--- config.mk ---
export PLATFORM = ihp-sg13g2
export DESIGN_NAME = imem_loader
export DESIGN_NICKNAME = d
export VERILOG_FILES = /design/src/rtl/imem_loader.sv
export SDC_FILE = /design/constraint.sdc
export NUM_CORES = 1
export LEC_CHECK = 0
export ABC_AREA = 1
export BUFFER_PORTS_ARGS = -buffer_cell sg13g2_buf_2
export CAP_MARGIN = 20
export CORE_ASPECT_RATIO = 2
export CORE_MARGIN = 20
export CORE_UTILIZATION = 53
export DETAILED_ROUTE_END_ITERATION = 8
export GPL_TIMING_DRIVEN = 0
export PLACE_DENSITY = 0.82
export SLEW_MARGIN = 0
export SYNTH_ARGS = -nofsm -noshare
export SYNTH_HDL_FRONTEND = slang
export SYNTH_SLANG_ARGS = --single-unit
--- constraint.sdc ---
create_clock -name clk -period 2.5 [get_ports clk]
set_input_delay 0.5 -clock clk [delete_from_list [all_inputs] [get_ports clk]]
set_output_delay 0.5 -clock clk [all_outputs]
set_load 0.02 [all_outputs]
--- src/rtl/imem_loader.sv ---
// Instruction-memory loader: assembles big-endian 32-bit words from a byte stream and writes them
// to word addresses 0..len-1. Optional trailing XOR checksum byte: IMEM_LOADER_CHECKSUM_EN.
module imem_loader #(
   parameter int unsigned DEPTH = 16,
   parameter int unsigned LEN_W = $clog2(DEPTH + 1)
) (
   input  logic             clk,
   input  logic             rst_n,
   input  logic             i_start,
   input  logic [LEN_W-1:0] i_len,
   input  logic             i_in_valid,
   input  logic [7:0]       i_in_byte,
   output logic             o_in_ready,
   output logic             o_wr_en,
   output logic [31:0]      o_wr_addr,
   output logic [31:0]      o_wr_data,
   output logic             o_busy,
   output logic             o_cpu_hold,
   output logic             o_done,
   output logic             o_err
);

   typedef enum logic [2:0] {StIdle, StRecv, StWrite, StChk, StDone} state_t;

   state_t           r_state;
   state_t           w_state_nxt;
   logic [LEN_W-1:0] r_words;
   logic [31:0]      r_addr;
   logic [31:0]      r_data;
   logic [1:0]       r_bcnt;
   logic             r_err;
   logic             w_len_ok;
   logic             w_accept;
   logic             w_last_word;
`ifdef IMEM_LOADER_CHECKSUM_EN
   logic [7:0]       r_xor;
`endif

   assign w_len_ok    = (i_len != '0) && (i_len <= LEN_W'(DEPTH));
   assign w_accept    = i_in_valid && o_in_ready;
   assign w_last_word = (r_words == LEN_W'(1));

   always_ff @(posedge clk or negedge rst_n) begin
      if (!rst_n) begin
         r_state <= StIdle;
      end else begin
         r_state <= w_state_nxt;
      end
   end

   always_comb begin
      w_state_nxt = r_state;
      o_in_ready  = 1'b0;
      o_wr_en     = 1'b0;
      o_done      = 1'b0;
      o_busy      = (r_state != StIdle);
      case (r_state)
         StIdle: begin
            if (i_start && w_len_ok) w_state_nxt = StRecv;
         end
         StRecv: begin
            o_in_ready = 1'b1;
            if (w_accept && (r_bcnt == 2'd3)) w_state_nxt = StWrite;
         end
         StWrite: begin
            o_wr_en = 1'b1;
            if (w_last_word) begin
`ifdef IMEM_LOADER_CHECKSUM_EN
               w_state_nxt = StChk;
`else
               w_state_nxt = StDone;
`endif
            end else begin
               w_state_nxt = StRecv;
            end
         end
`ifdef IMEM_LOADER_CHECKSUM_EN
         StChk: begin
            o_in_ready = 1'b1;
            if (w_accept) w_state_nxt = (i_in_byte == r_xor) ? StDone : StIdle;
         end
`endif
         StDone: begin
            o_done      = 1'b1;
            w_state_nxt = StIdle;
         end
         default: w_state_nxt = StIdle;
      endcase
   end

   always_ff @(posedge clk or negedge rst_n) begin
      if (!rst_n) begin
         r_words <= '0;
         r_addr  <= '0;
         r_data  <= '0;
         r_bcnt  <= '0;
         r_err   <= 1'b0;
`ifdef IMEM_LOADER_CHECKSUM_EN
         r_xor   <= '0;
`endif
      end else begin
         case (r_state)
            StIdle: begin
               if (i_start) begin
                  if (!w_len_ok) begin
                     r_err <= 1'b1;
                  end else begin
                     r_err   <= 1'b0;
                     r_words <= i_len;
                     r_addr  <= '0;
                     r_bcnt  <= '0;
`ifdef IMEM_LOADER_CHECKSUM_EN
                     r_xor   <= '0;
`endif
                  end
               end
            end
            StRecv: begin
               if (w_accept) begin
                  // First byte of the stream is the most significant byte of the word.
                  case (r_bcnt)
                     2'd0:    r_data[31:24] <= i_in_byte;
                     2'd1:    r_data[23:16] <= i_in_byte;
                     2'd2:    r_data[15:8]  <= i_in_byte;
                     default: r_data[7:0]   <= i_in_byte;
                  endcase
                  r_bcnt <= r_bcnt + 2'd1;
`ifdef IMEM_LOADER_CHECKSUM_EN
                  r_xor  <= r_xor ^ i_in_byte;
`endif
               end
            end
            StWrite: begin
               r_addr  <= r_addr + 32'd1;
               r_words <= r_words - LEN_W'(1);
               r_bcnt  <= '0;
            end
`ifdef IMEM_LOADER_CHECKSUM_EN
            StChk: begin
               if (w_accept && (i_in_byte != r_xor)) r_err <= 1'b1;
            end
`endif
            default: ;
         endcase
      end
   end

   assign o_wr_addr  = r_addr;
   assign o_wr_data  = r_data;
   assign o_cpu_hold = o_busy;
   assign o_err      = r_err;

endmodule
======== Word level (Yosys, flattened, before mapping) ========
Cells that the tools add are included.
word-level totals
  bits in registers ....................... 75
  input bits .............................. 17
cells by class
  reductions and logical operators ........ 19
  equality and inequality tests ........... 12
  muxes and demuxes ....................... 18
  magnitude comparators ................... 1
  bitwise operators ....................... 1
  add/subtract/negate cells ............... 3
operator list
  kind                                                    number
  two-way mux 32 bit                                      2
  one-hot mux 32 bit (2 select lines)                     1
  adder 32 x 1 -> 32 bit (second input constant)          1
  AND reduction 3 bit                                     5
  two-way mux 5 bit                                       2
  != test 2 bit (second input constant)                   5
  one-hot mux 5 bit (2 select lines)                      1
  two-way mux 3 bit                                       3
  one-hot mux 3 bit (3 select lines)                      1
  two-way mux 2 bit                                       3
  one-hot mux 2 bit (3 select lines)                      1
  nonzero test 3 bit                                      2
  equality test 5 x 1 -> 1 bit (second input constant)    1
  less-or-equal comparator 5 bit (second input constant)  1
  nonzero test 5 bit                                      1
  subtractor 5 x 1 -> 5 bit (second input constant)       1
  equality test 2 bit (second input constant)             2
  logical AND 1 bit                                       4
  two-way mux 1 bit                                       4
  AND reduction 2 bit                                     2
  AND reduction 4 bit                                     1
  equality test 3 x 1 -> 1 bit (second input constant)    1
  equality test 3 x 2 -> 1 bit (second input constant)    1
  equality test 3 bit (second input constant)             1
  7 further kinds                                         7

======== Depth between registers and ports, before layout ========
Gate-level depths: netlist of run 1.
  depth after elaboration ................. 6
  depth in mapped cells ................... 16
  depth with buffers taken out ............ 16

======== Worst setup path after synthesis of run 1 ========
Ideal clock, no wire load.
  path type ............................... input -> register
  start point ............................. input i_len[1]
  end point ............................... register r_addr[31] (netlist: o_wr_addr[31])
  slack ................................... 0.506 ns
  required time ........................... 2.382 ns
  arrival ................................. 1.876 ns
  stages on the path ...................... 15
  path buffers ............................ 0
  cells stage by stage .................... nor2_1 -> nand2_1 -> nand2_1 -> nand3_1 -> nand2_1 -> nand2_1 -> nor3_2 -> nand4_1 -> nor3_2 -> nand4_1 -> nor3_2 -> nand2_2 -> nor2_1 -> nand3_1 -> nor2b_1
between the ends
  cells in the longest elaborated chain, start to end .. 4
  elaborated cells on any way between the ends .. 5
  classes of those cells .................. 1 x order compare; 1 x eq/ne; 3 x reduce/logical
RTL lines
  item                                                                  line  text
  start, declared                                                       10    input logic [LEN_W-1:0] i_len,
  less-or-equal comparator 5 bit or nonzero test 5 bit (tied branches)  39    assign w_len_ok = (i_len != '0) && (i_len <= LEN_W'(DEPTH));
  logical AND 1 bit *                                                   39
  != test 2 bit (no source line) *                                      n/a
  AND reduction 3 bit (no source line) *                                n/a
  end signal, assigned                                                  134   r_addr <= r_addr + 32'd1;
  end, declared                                                         28    logic [31:0] r_addr;
Every way passes the cells marked *; elsewhere a longest branch is shown, timed or not.
A chain may end at the register's enable or synchronous reset.

======== Worst setup path in the final report of run 1 ========
  start point ............................. register r_addr[0] (netlist: o_wr_addr[0])
  end point ............................... register r_addr[31] (netlist: o_wr_addr[31])
between the ends
  cells in the longest elaborated chain, start to end .. 2
RTL lines
  item                                 line  text
  adder 32 x 1 -> 32 bit               134
  one-hot mux 32 bit (2 select lines)  102   case (r_state)
Every way passes these cells.

==> results.md, run 1 <==
* Status: finished with violations
* Final Slew Violations at 0
* CTS clk-pin slew, worst paths at 30 ps
* Leakage at 261 nW
* MaxCap Viol Count at 0
* Global route overflow at 0
* Worst min path class: flop to flop
* Pwr dens at 572 nW/um^2
* Number of antenna violations at the first check in global routing at 0
* Avg Inst Size Synth at 16.4 sq um
* Crit path required time at 2670 ps
* Slew @ Worst Pin at 328 ps
* Min Tclk post-route at 2300 ps
* Startpoint types: flop
* Fmax at 0.435 GHz
* Setup violators final at 0
* Commonest non-fill, non-tap cells in the layout: buf_2, dfrbpq_1, nand2_1
* Placed insts at 476
* Cts repair resizes at 0
* Synth area leader: dfrbpq_1
* Diodes inserted at 0
* Metal2 wire length at 7640 um
* Setup crit end kind: flop
* Pre-Repair DR Iteration Count at 5
* Site row count at 39
* Vias post-DR at 3029
* Vias per cell at 6.05
* Critical path's top delay family: simple AND/OR/NAND/NOR gates
* Largest net degree at the start of global routing at 17
* Hold slack at 287 ps
* Slew Limit Headroom at 86.9%
* CTS sink count at 75
* H-tree lvl count at 4
* Final nets at 515
* Netlist cell types at 22
* Finished Layout Cells at 501
* Violations in the final reports: fanout limit
* Die Height at 191 um
* Die width at 115 um
* Cell area after synthesis at 6030 sq um
* Share of the synthesized area in the top cell type at 60.9%
* YS warnings at 1
* Final hold violation count at 0
* Critical path arrival at 2460 ps
* Total Wirelength at 13500 um
* Worst VDD drop at 0.00716 V
* TAP cells at 0
* WS Path Type: flop to flop
* Fin crit share at 91.9%
* Post-synthesis instance total at 367
* Metal3 WL at 5130 um
* Vias in the first global route at 2906
* CTS tree: done
* Port bufs at 86
* 1st-iter DRT viols at 163
* Metal4 wire length at 658 um
* Wire per inst at 26.9 um
* Clock Latency Late Sink at 290 ps
* Top cells by area, synth: dfrbpq_1, o21ai_1, nand2_1
* Area Overhead vs Synth at 28.9%
* Worst path bufs/invs at 0
* Dpl hpwl at 10900 um
* DRC at 0
* Critical Path Slowest Stage Cell: nand4_1
* CORE AREA at 11000 sq um
* Reg2reg setup slack at 200 ps
* Max-fanout violation count at 1
* Clock Path Buffers at 2
* Flops & latches, synth at 75
* Number of I/O pins at 87
* Sequential-to-total area share from yosys stat at 60.9%
* First-pass GRT wire length at 20700 um
* Post-Syn Nets at 384
* All-Layer GR Usage at 8.75%
* Crit-path max cell delay at 240 ps
* Initial Utilization at 54.6%
* Final ANT Viol Nets at 0
* CTS Root Cell: buf_8
* Commonest non-fill, non-tap cell in the layout: buf_2
* Max Fanout on Critical Path at 5
* Cell chain of the critical path: nand2_2, nor2_2, nand3_1, nor2b_2, nand3_1, nor3_2, nand4_1, nor3_2, nand4_1, nor3_2, nand4_1, nand2_1, nand2_1, nor2b_1
* Die footprint at 22000 sq um
* GP Congestion at 0.544
* Share of cells above drive strength 1 at 22.2%
* Num CTS Buffers at 17
* Final clock skew at 4.61 ps
[repair_timing]
action / 4_1_cts / 5_1_grt
setup buffers: 0 / 3
endpoints found under the setup margin: 0 / 4
hold buffers: 0 / 0
[area by class of cell]
| type | count | area (sq um) |
|---|---|---|
| plain buffers | 13 | 94.3 |
| repair buffers | 112 | 969 |
| multi-input cells | 231 | 2000 |
| flip-flops and latches | 75 | 3670 |
| fillers | 504 | 3260 |
| clock inverters | 5 | 27.2 |
| inverters | 48 | 261 |
| clock buffers | 17 | 749 |
[through the flow]
stage / utilization, % / TNS (ps) / total power [mW] / worst slack (ps) / instance area (sq um)
2_1_floorplan: - / 0 / 2.71 / 506 / 6030
3_3_place_gp: 61.7 / 0 / 3.06 / 64.1 / 6810
3_5_place_dp: 63.2 / -5.13 / 3.12 / -5.13 / 6980
4_1_cts: 70.2 / 0 / 4.48 / 109 / 7750
5_1_grt: 70.4 / -4.68 / 4.64 / -4.68 / 7770
6_report: 70.4 / 0 / 4.45 / 204 / 7770
[cell families (layout without fill, tap and decap cells)]
family / Yosys count / count (layout) / share of synthesized area [%]
AO/OA/AOI/OAI: 78 / 78 / 11.9
buffers and inverters: 61 / 195 / 5.90
AND/OR/NAND/NOR: 153 / 153 / 21.3
flip-flops: 75 / 75 / 60.9
[worst min-delay path, delay by kind of cell, from the launching register on]
kind | cells | cell delay, ps
flops | 1 | 170
compound gates | 1 | 40
simple gates | 1 | 40
[where the power goes]
group	internal (mW)	switching, mW
logic	0.317	0.552
registers	2.10	0.134
clock network	0.961	0.388
[layer usage]
layer   up-vias  share of wire [%]  global-route usage [%]
Metal5        -               0.27                       0
Metal4        4                4.9                       0
Metal3       97                 38                    11.2
Metal2     1391                 57                    25.9
Metal1     1537                  -                       -
[flip-flops by register name (all words and copies together) (netlist names)]
register / count
r_bcnt: 2
o_wr_data: 32
r_words: 5
o_err: 1
o_wr_addr: 32
r_state: 3
[path summary, 6_finish.rpt]
check,startpoint,end,cells past startpoint
max,o_wr_addr[0],o_wr_addr[31],14
max reg2reg,o_wr_addr[0],o_wr_addr[31],14
min reg2reg,o_wr_data[10],o_wr_data[10],2
min,o_wr_data[10],o_wr_data[10],2
min in group asynchronous,rst_n,o_wr_addr[5],2
max in group asynchronous,rst_n,o_wr_data[21],4
[cells in the mapped netlist]
library cell,number
nand3b_1,1
and2_1,3
nor3_2,3
nor2_2,1
nand3_1,13
a22oi_1,3
nand2_1,56
nor3_1,20
nand2_2,3
nor2b_2,1
a21o_1,1
nand4_1,6
inv_1,48
o21ai_1,48
and3_1,3
nor4_1,2
nor2b_1,4
a21oi_1,26
nand2b_1,1
dfrbpq_1,75
buf_1,13
nor2_1,36
No activity file was read; power rests on OpenSTA's default activity.
==> run 2: changes to the inputs <==
--- a/config.mk
+++ b/config.mk
@@ -8,7 +8,6 @@
 export ABC_AREA = 1
 export BUFFER_PORTS_ARGS = -buffer_cell sg13g2_buf_2
 export CAP_MARGIN = 20
-export CORE_ASPECT_RATIO = 2
 export CORE_MARGIN = 20
 export CORE_UTILIZATION = 53
 export DETAILED_ROUTE_END_ITERATION = 8
==> results.md, run 2 (same netlist as run 1, synthesis figures left out) <==
* Site row count at 27
* MaxCap Viol Count at 0
* Cell chain of the critical path: nand2_2, nor2_2, nand3_1, nor2b_2, nand3_1, buf_4, nor3_2, nand4_1, nor3_2, nand4_1, nor3_2, nand4_1, nand2_1, nand2_1, nor2b_1
* Metal2 GRT Util at 21.2%
* All-Layer GR Usage at 8.13%
* Violations in the final reports: fanout limit
* Setup violators final at 0
* Dpl hpwl at 10000 um
* Final clock skew at 3.88 ps
* Leakage at 259 nW
* CTS sink count at 75
* Fmax at 0.436 GHz
* Min Tclk post-route at 2300 ps
* Crit path required time at 2710 ps
* Final Slew Violations at 0
* Largest net degree at the start of global routing at 17
* Hold path endpoint: o_wr_data[28]
* Setup Buffers After CTS at 0
* Hold path cells at 2
* Port bufs at 86
* TAP cells at 0
* CTS Root Cell: buf_4
* Pre-Repair DR Iteration Count at 4
* Worst VDD drop at 0.00592 V
* Diodes inserted at 0
* Max Fanout on Critical Path at 5
* CTS clk-pin slew, worst paths at 30 ps
* 1st-iter DRT viols at 174
* Critical path arrival at 2510 ps
* Final hold violation count at 0
* Num CTS Buffers at 17
* Number of I/O pins at 87
* Hold_buf cts at 0
* R2r endpoint: o_wr_addr[31]
* Critical Path Slowest Stage Cell: dfrbpq_1
* Slew Limit Headroom at 87.7%
* Busiest metal layer after global routing: Metal2
* Area Overhead vs Synth at 23.0%
* H-tree lvl count at 4
* Wire per inst at 25.5 um
* CORE AREA at 10800 sq um
* Commonest non-fill, non-tap cells in the layout: buf_2, dfrbpq_1, nand2_1
* Share of cells above drive strength 1 at 22.4%
* FF-to-FF Start: o_wr_addr[0]
* Pwr dens at 525 nW/um^2
* Clock Path Buffers at 2
* Crit-path max cell delay at 230 ps
* Startpoint types: flop
* Total Wirelength at 12800 um
* Vias per cell at 6.04
* Hold Path Origin: o_wr_data[28]
* Number of antenna violations at the first check in global routing at 0
* TNS Setup at 0 ps
* Die footprint at 21500 sq um
* First-pass GRT wire length at 19300 um
* Die Height at 147 um
* Final nets at 514
* Initial Utilization at 55.7%
* DRC at 0
* Worst-case reg-to-reg path depth at 15
* Reg2reg setup slack at 200 ps
* GP Congestion at 0.547
* Worst min path class: flop to flop
* Fillcell total at 518
* Commonest non-fill, non-tap cell in the layout: buf_2
* WS Path Type: flop to flop
* Clock Latency Late Sink at 340 ps
* Status: finished with violations
* Metal3 usage at 12.4%
* Slew @ Worst Pin at 309 ps
* Fin crit share at 91.8%
* Metal4 usage at 0%
* Setup crit end kind: flop
* Final Util at 68.5%
* Vias in the first global route at 2889
* CTS tree: done
* Final ANT Viol Nets at 0
* Die width at 147 um
* Cts repair resizes at 0
* Vias post-DR at 3019
* Global route overflow at 0
* Max-fanout violation count at 1
-- run 2: critical path: cells and delay by family, from the launching register on --
kind,cells,cell delay (ps)
buffers and inverters,1,100
flip-flops,1,230
AND/OR/NAND/NOR,14,1860
-- run 2: layout make-up --
type                       instances  area [sq um]  share of cell area (%)
sequential                        75          3670                    49.5
multi-input combinational        231          2000                    27.0
timing repair buffer             111           969                    13.1
clock buffer                      17           392                    5.28
inverter                          48           261                    3.52
buffer                            13          94.3                    1.27
clock inverter                     5          27.2                   0.367
-- run 2: how the worst max path moves through the flow --
stage | cells after the start | from | endpoint | slack, ps
after floorplan | 15 | i_len[1] | o_wr_addr[31] | 510
after global placement | 16 | i_len[0] | o_wr_addr[31] | 190
after detailed placement | 16 | i_len[1] | o_wr_addr[31] | 130
after CTS | 14 | o_wr_addr[0] | o_wr_addr[31] | 160
after global routing | 15 | o_wr_addr[0] | o_wr_addr[31] | -3
final | 15 | o_wr_addr[0] | o_wr_addr[31] | 200
-- run 2: layer usage --
metal | wire length [um] | share of wire, %
Metal5 | 18 | 0.14
Metal4 | 515 | 4.0
Metal3 | 5620 | 44
Metal2 | 6610 | 52
-- run 2: per-stage QoR --
stage / power (mW) / cells / hold slack (ps) / area, sq um / setup WS (ps)
4_1_cts: 3.92 / 497 / 290 / 7390 / 157
3_5_place_dp: 3.12 / 475 / 280 / 6970 / 127
2_1_floorplan: 2.71 / 367 / 287 / 6030 / 506
3_3_place_gp: 3.06 / 453 / 278 / 6810 / 191
6_report: 3.90 / 500 / 289 / 7420 / 204
5_1_grt: 4.05 / 500 / 301 / 7420 / -3.16
-- run 2: power by group --
group / switching (mW) / total (mW) / internal [mW]
combinational: 0.550 / 0.867 / 0.316
sequential: 0.137 / 2.23 / 2.10
clock: 0.308 / 0.797 / 0.488
total: 0.996 / 3.90 / 2.90
==> run 3: changes to the inputs <==
--- a/config.mk
+++ b/config.mk
@@ -8,11 +8,13 @@
 export ABC_AREA = 1
 export BUFFER_PORTS_ARGS = -buffer_cell sg13g2_buf_2
 export CAP_MARGIN = 20
+export CORE_ASPECT_RATIO = 0.5
 export CORE_MARGIN = 20
 export CORE_UTILIZATION = 53
 export DETAILED_ROUTE_END_ITERATION = 8
 export GPL_TIMING_DRIVEN = 0
 export PLACE_DENSITY = 0.82
+export SETUP_SLACK_MARGIN = 0.4
 export SLEW_MARGIN = 0
 export SYNTH_ARGS = -nofsm -noshare
 export SYNTH_HDL_FRONTEND = slang
==> results.md, run 3 (same netlist as run 1, synthesis figures left out) <==
* Status: finished with violations
* Violations in the final reports: fanout limit
* Commonest non-fill, non-tap cell in the layout: buf_2
* Hold slack at 287 ps
* Total power at 4.46 mW
* Clock Path Buffers at 2
* Sequential power share at 50.2%
* Final ANT Viol Nets at 0
* Max-fanout violation count at 1
* Final Slew Violations at 0
* Hold_buf cts at 0
* Fmax at 0.494 GHz
* Setup ws final at 477 ps
* NetSw at 1.08 mW
* Pwr dens at 567 nW/um^2
* Largest net degree at the start of global routing at 17
* Clk pwr share at 30.3%
* DRC at 0
* First-pass GRT wire length at 19900 um
* Worst min path class: flop to flop
* Vias in the first global route at 2955
* Initial Utilization at 55.9%
* Critical Path Slowest Stage Cell: dfrbpq_1
* Final clock skew at 4.53 ps
* Logic gate share of total power at 19.5%
* Pre-Repair DR Iteration Count at 4
* Fin crit share at 80.9%
* Commonest non-fill, non-tap cells in the layout: buf_2, dfrbpq_1, nand2_1
* Number of antenna violations at the first check in global routing at 0
* Min Tclk post-route at 2020 ps
* Max Fanout on Critical Path at 4
* Die footprint at 22000 sq um
* CTS sink count at 75
* Share of cells above drive strength 1 at 22.0%
* CTS clk-pin slew, worst paths at 30 ps
* Vias post-DR at 2922
* Placed insts at 476
* CTS tree: done
* Num CTS Buffers at 17
* Die Height at 115 um
* Crit-path max cell delay at 200 ps
* Diodes inserted at 0
* Wire per inst at 25.0 um
* P_int at 3.38 mW
* 1st-iter DRT viols at 162
* Final hold violation count at 0
* Dpl hpwl at 9830 um
* Number of I/O pins at 87
* TNS Setup at 0 ps
* Area Overhead vs Synth at 30.5%
* Site row count at 19
* Die width at 191 um
* Critical path arrival at 2200 ps
* H-tree lvl count at 4
* Setup WS pre-CTS at 130 ps
* WS Path Type: flop to flop
* Switching share of power at 24.2%
* Cell chain of the critical path: nand2_2, nor2_2, nand3_1, nor2b_2, nand3_1, nor3_2, nand4_1, nor3_2, nand4_1, nor3_2, nand4_1, buf_1, and2_1
* Clock Latency Late Sink at 290 ps
* All-Layer GR Usage at 7.93%
* Final nets at 527
* Leakage at 242 nW
* Final Util at 72.9%
* Finished Layout Cells at 513
* Global route overflow at 0
* Worst VDD drop at 0.00543 V
* CTS Root Cell: buf_8
* GP Congestion at 0.553
* Port bufs at 86
* CORE AREA at 10800 sq um
* TAP cells at 0
* Slew @ Worst Pin at 299 ps
* Vias per cell at 5.70
* Startpoint types: flop
* Setup crit end kind: flop
* MaxCap Viol Count at 0
* Total Wirelength at 12800 um
* DP Area at 6980 sq um
* Unrepaired setup endpoints after global routing: no
* Design area at 7870 sq um
* Setup violators final at 0
* Crit path required time at 2670 ps
* Slew Limit Headroom at 88.1%
## run 3: changes by cell type in the layout (fill, tap and decap cells not counted)
cell      before  now
buf_4          2    0
nor2_1        36   35
buf_16         0   16
buf_8         16    1
dfrbpq_1      75   74
nor2_2         1    2
buf_1         37   51
dfrbpq_2       0    1
## run 3: final cells by class
| class | instances | area (sq um) |
|---|---|---|
| Buffer | 13 | 94.3 |
| Sequential cell | 75 | 3680 |
| Clock inverter | 5 | 27.2 |
| Fill cell | 484 | 2920 |
| Multi-Input combinational cell | 231 | 2000 |
| Timing Repair Buffer | 124 | 1060 |
| Clock buffer | 17 | 749 |
| Inverter | 48 | 261 |
## run 3: metal layers
layer	wire length, um	GRT usage [%]
Metal4	287	0.120
Metal5	0	0
Metal2	6930	20.0
Metal3	5620	12.4
## run 3: critical path, delay by kind of cell (launching register included)
family | cells | cell delay, ps
flops | 1 | 200
buf+inv | 1 | 110
simple gates | 12 | 1600
## run 3: power groups by stage
stage          Sequential [mW]  Combinational (mW)  Clock [mW]
2_1_floorplan             2.37               0.332           0
3_3_place_gp              2.24               0.823           0
3_5_place_dp              2.24               0.877           0
4_1_cts                   2.24               0.879        1.36
5_1_grt                   2.26               0.962        1.41
6_report                  2.24               0.869        1.35
## run 3: worst paths after layout
| kind | from | to | slack (ps) | cells after the start |
|---|---|---|---|---|
| worst max-delay path | o_wr_addr[1] | o_wr_addr[30] | 480 | 13 |
| max in group asynchronous | rst_n | o_wr_data[0] | 1260 | 5 |
| worst max register to register | o_wr_addr[1] | o_wr_addr[30] | 480 | 13 |
| min in group asynchronous | rst_n | o_wr_data[8] | 680 | 3 |
| worst min-delay path | o_wr_data[26] | o_wr_data[26] | 290 | 2 |
| worst min register to register | o_wr_data[26] | o_wr_data[26] | 290 | 2 |
## run 3: repair_timing
action | CTS | global route
resized for setup | 0 | 2
hold endpoints to repair | 0 | 0
setup buffers | 8 | 7
pin swaps | 5 | 8
setup endpoints to repair | 5 | 7
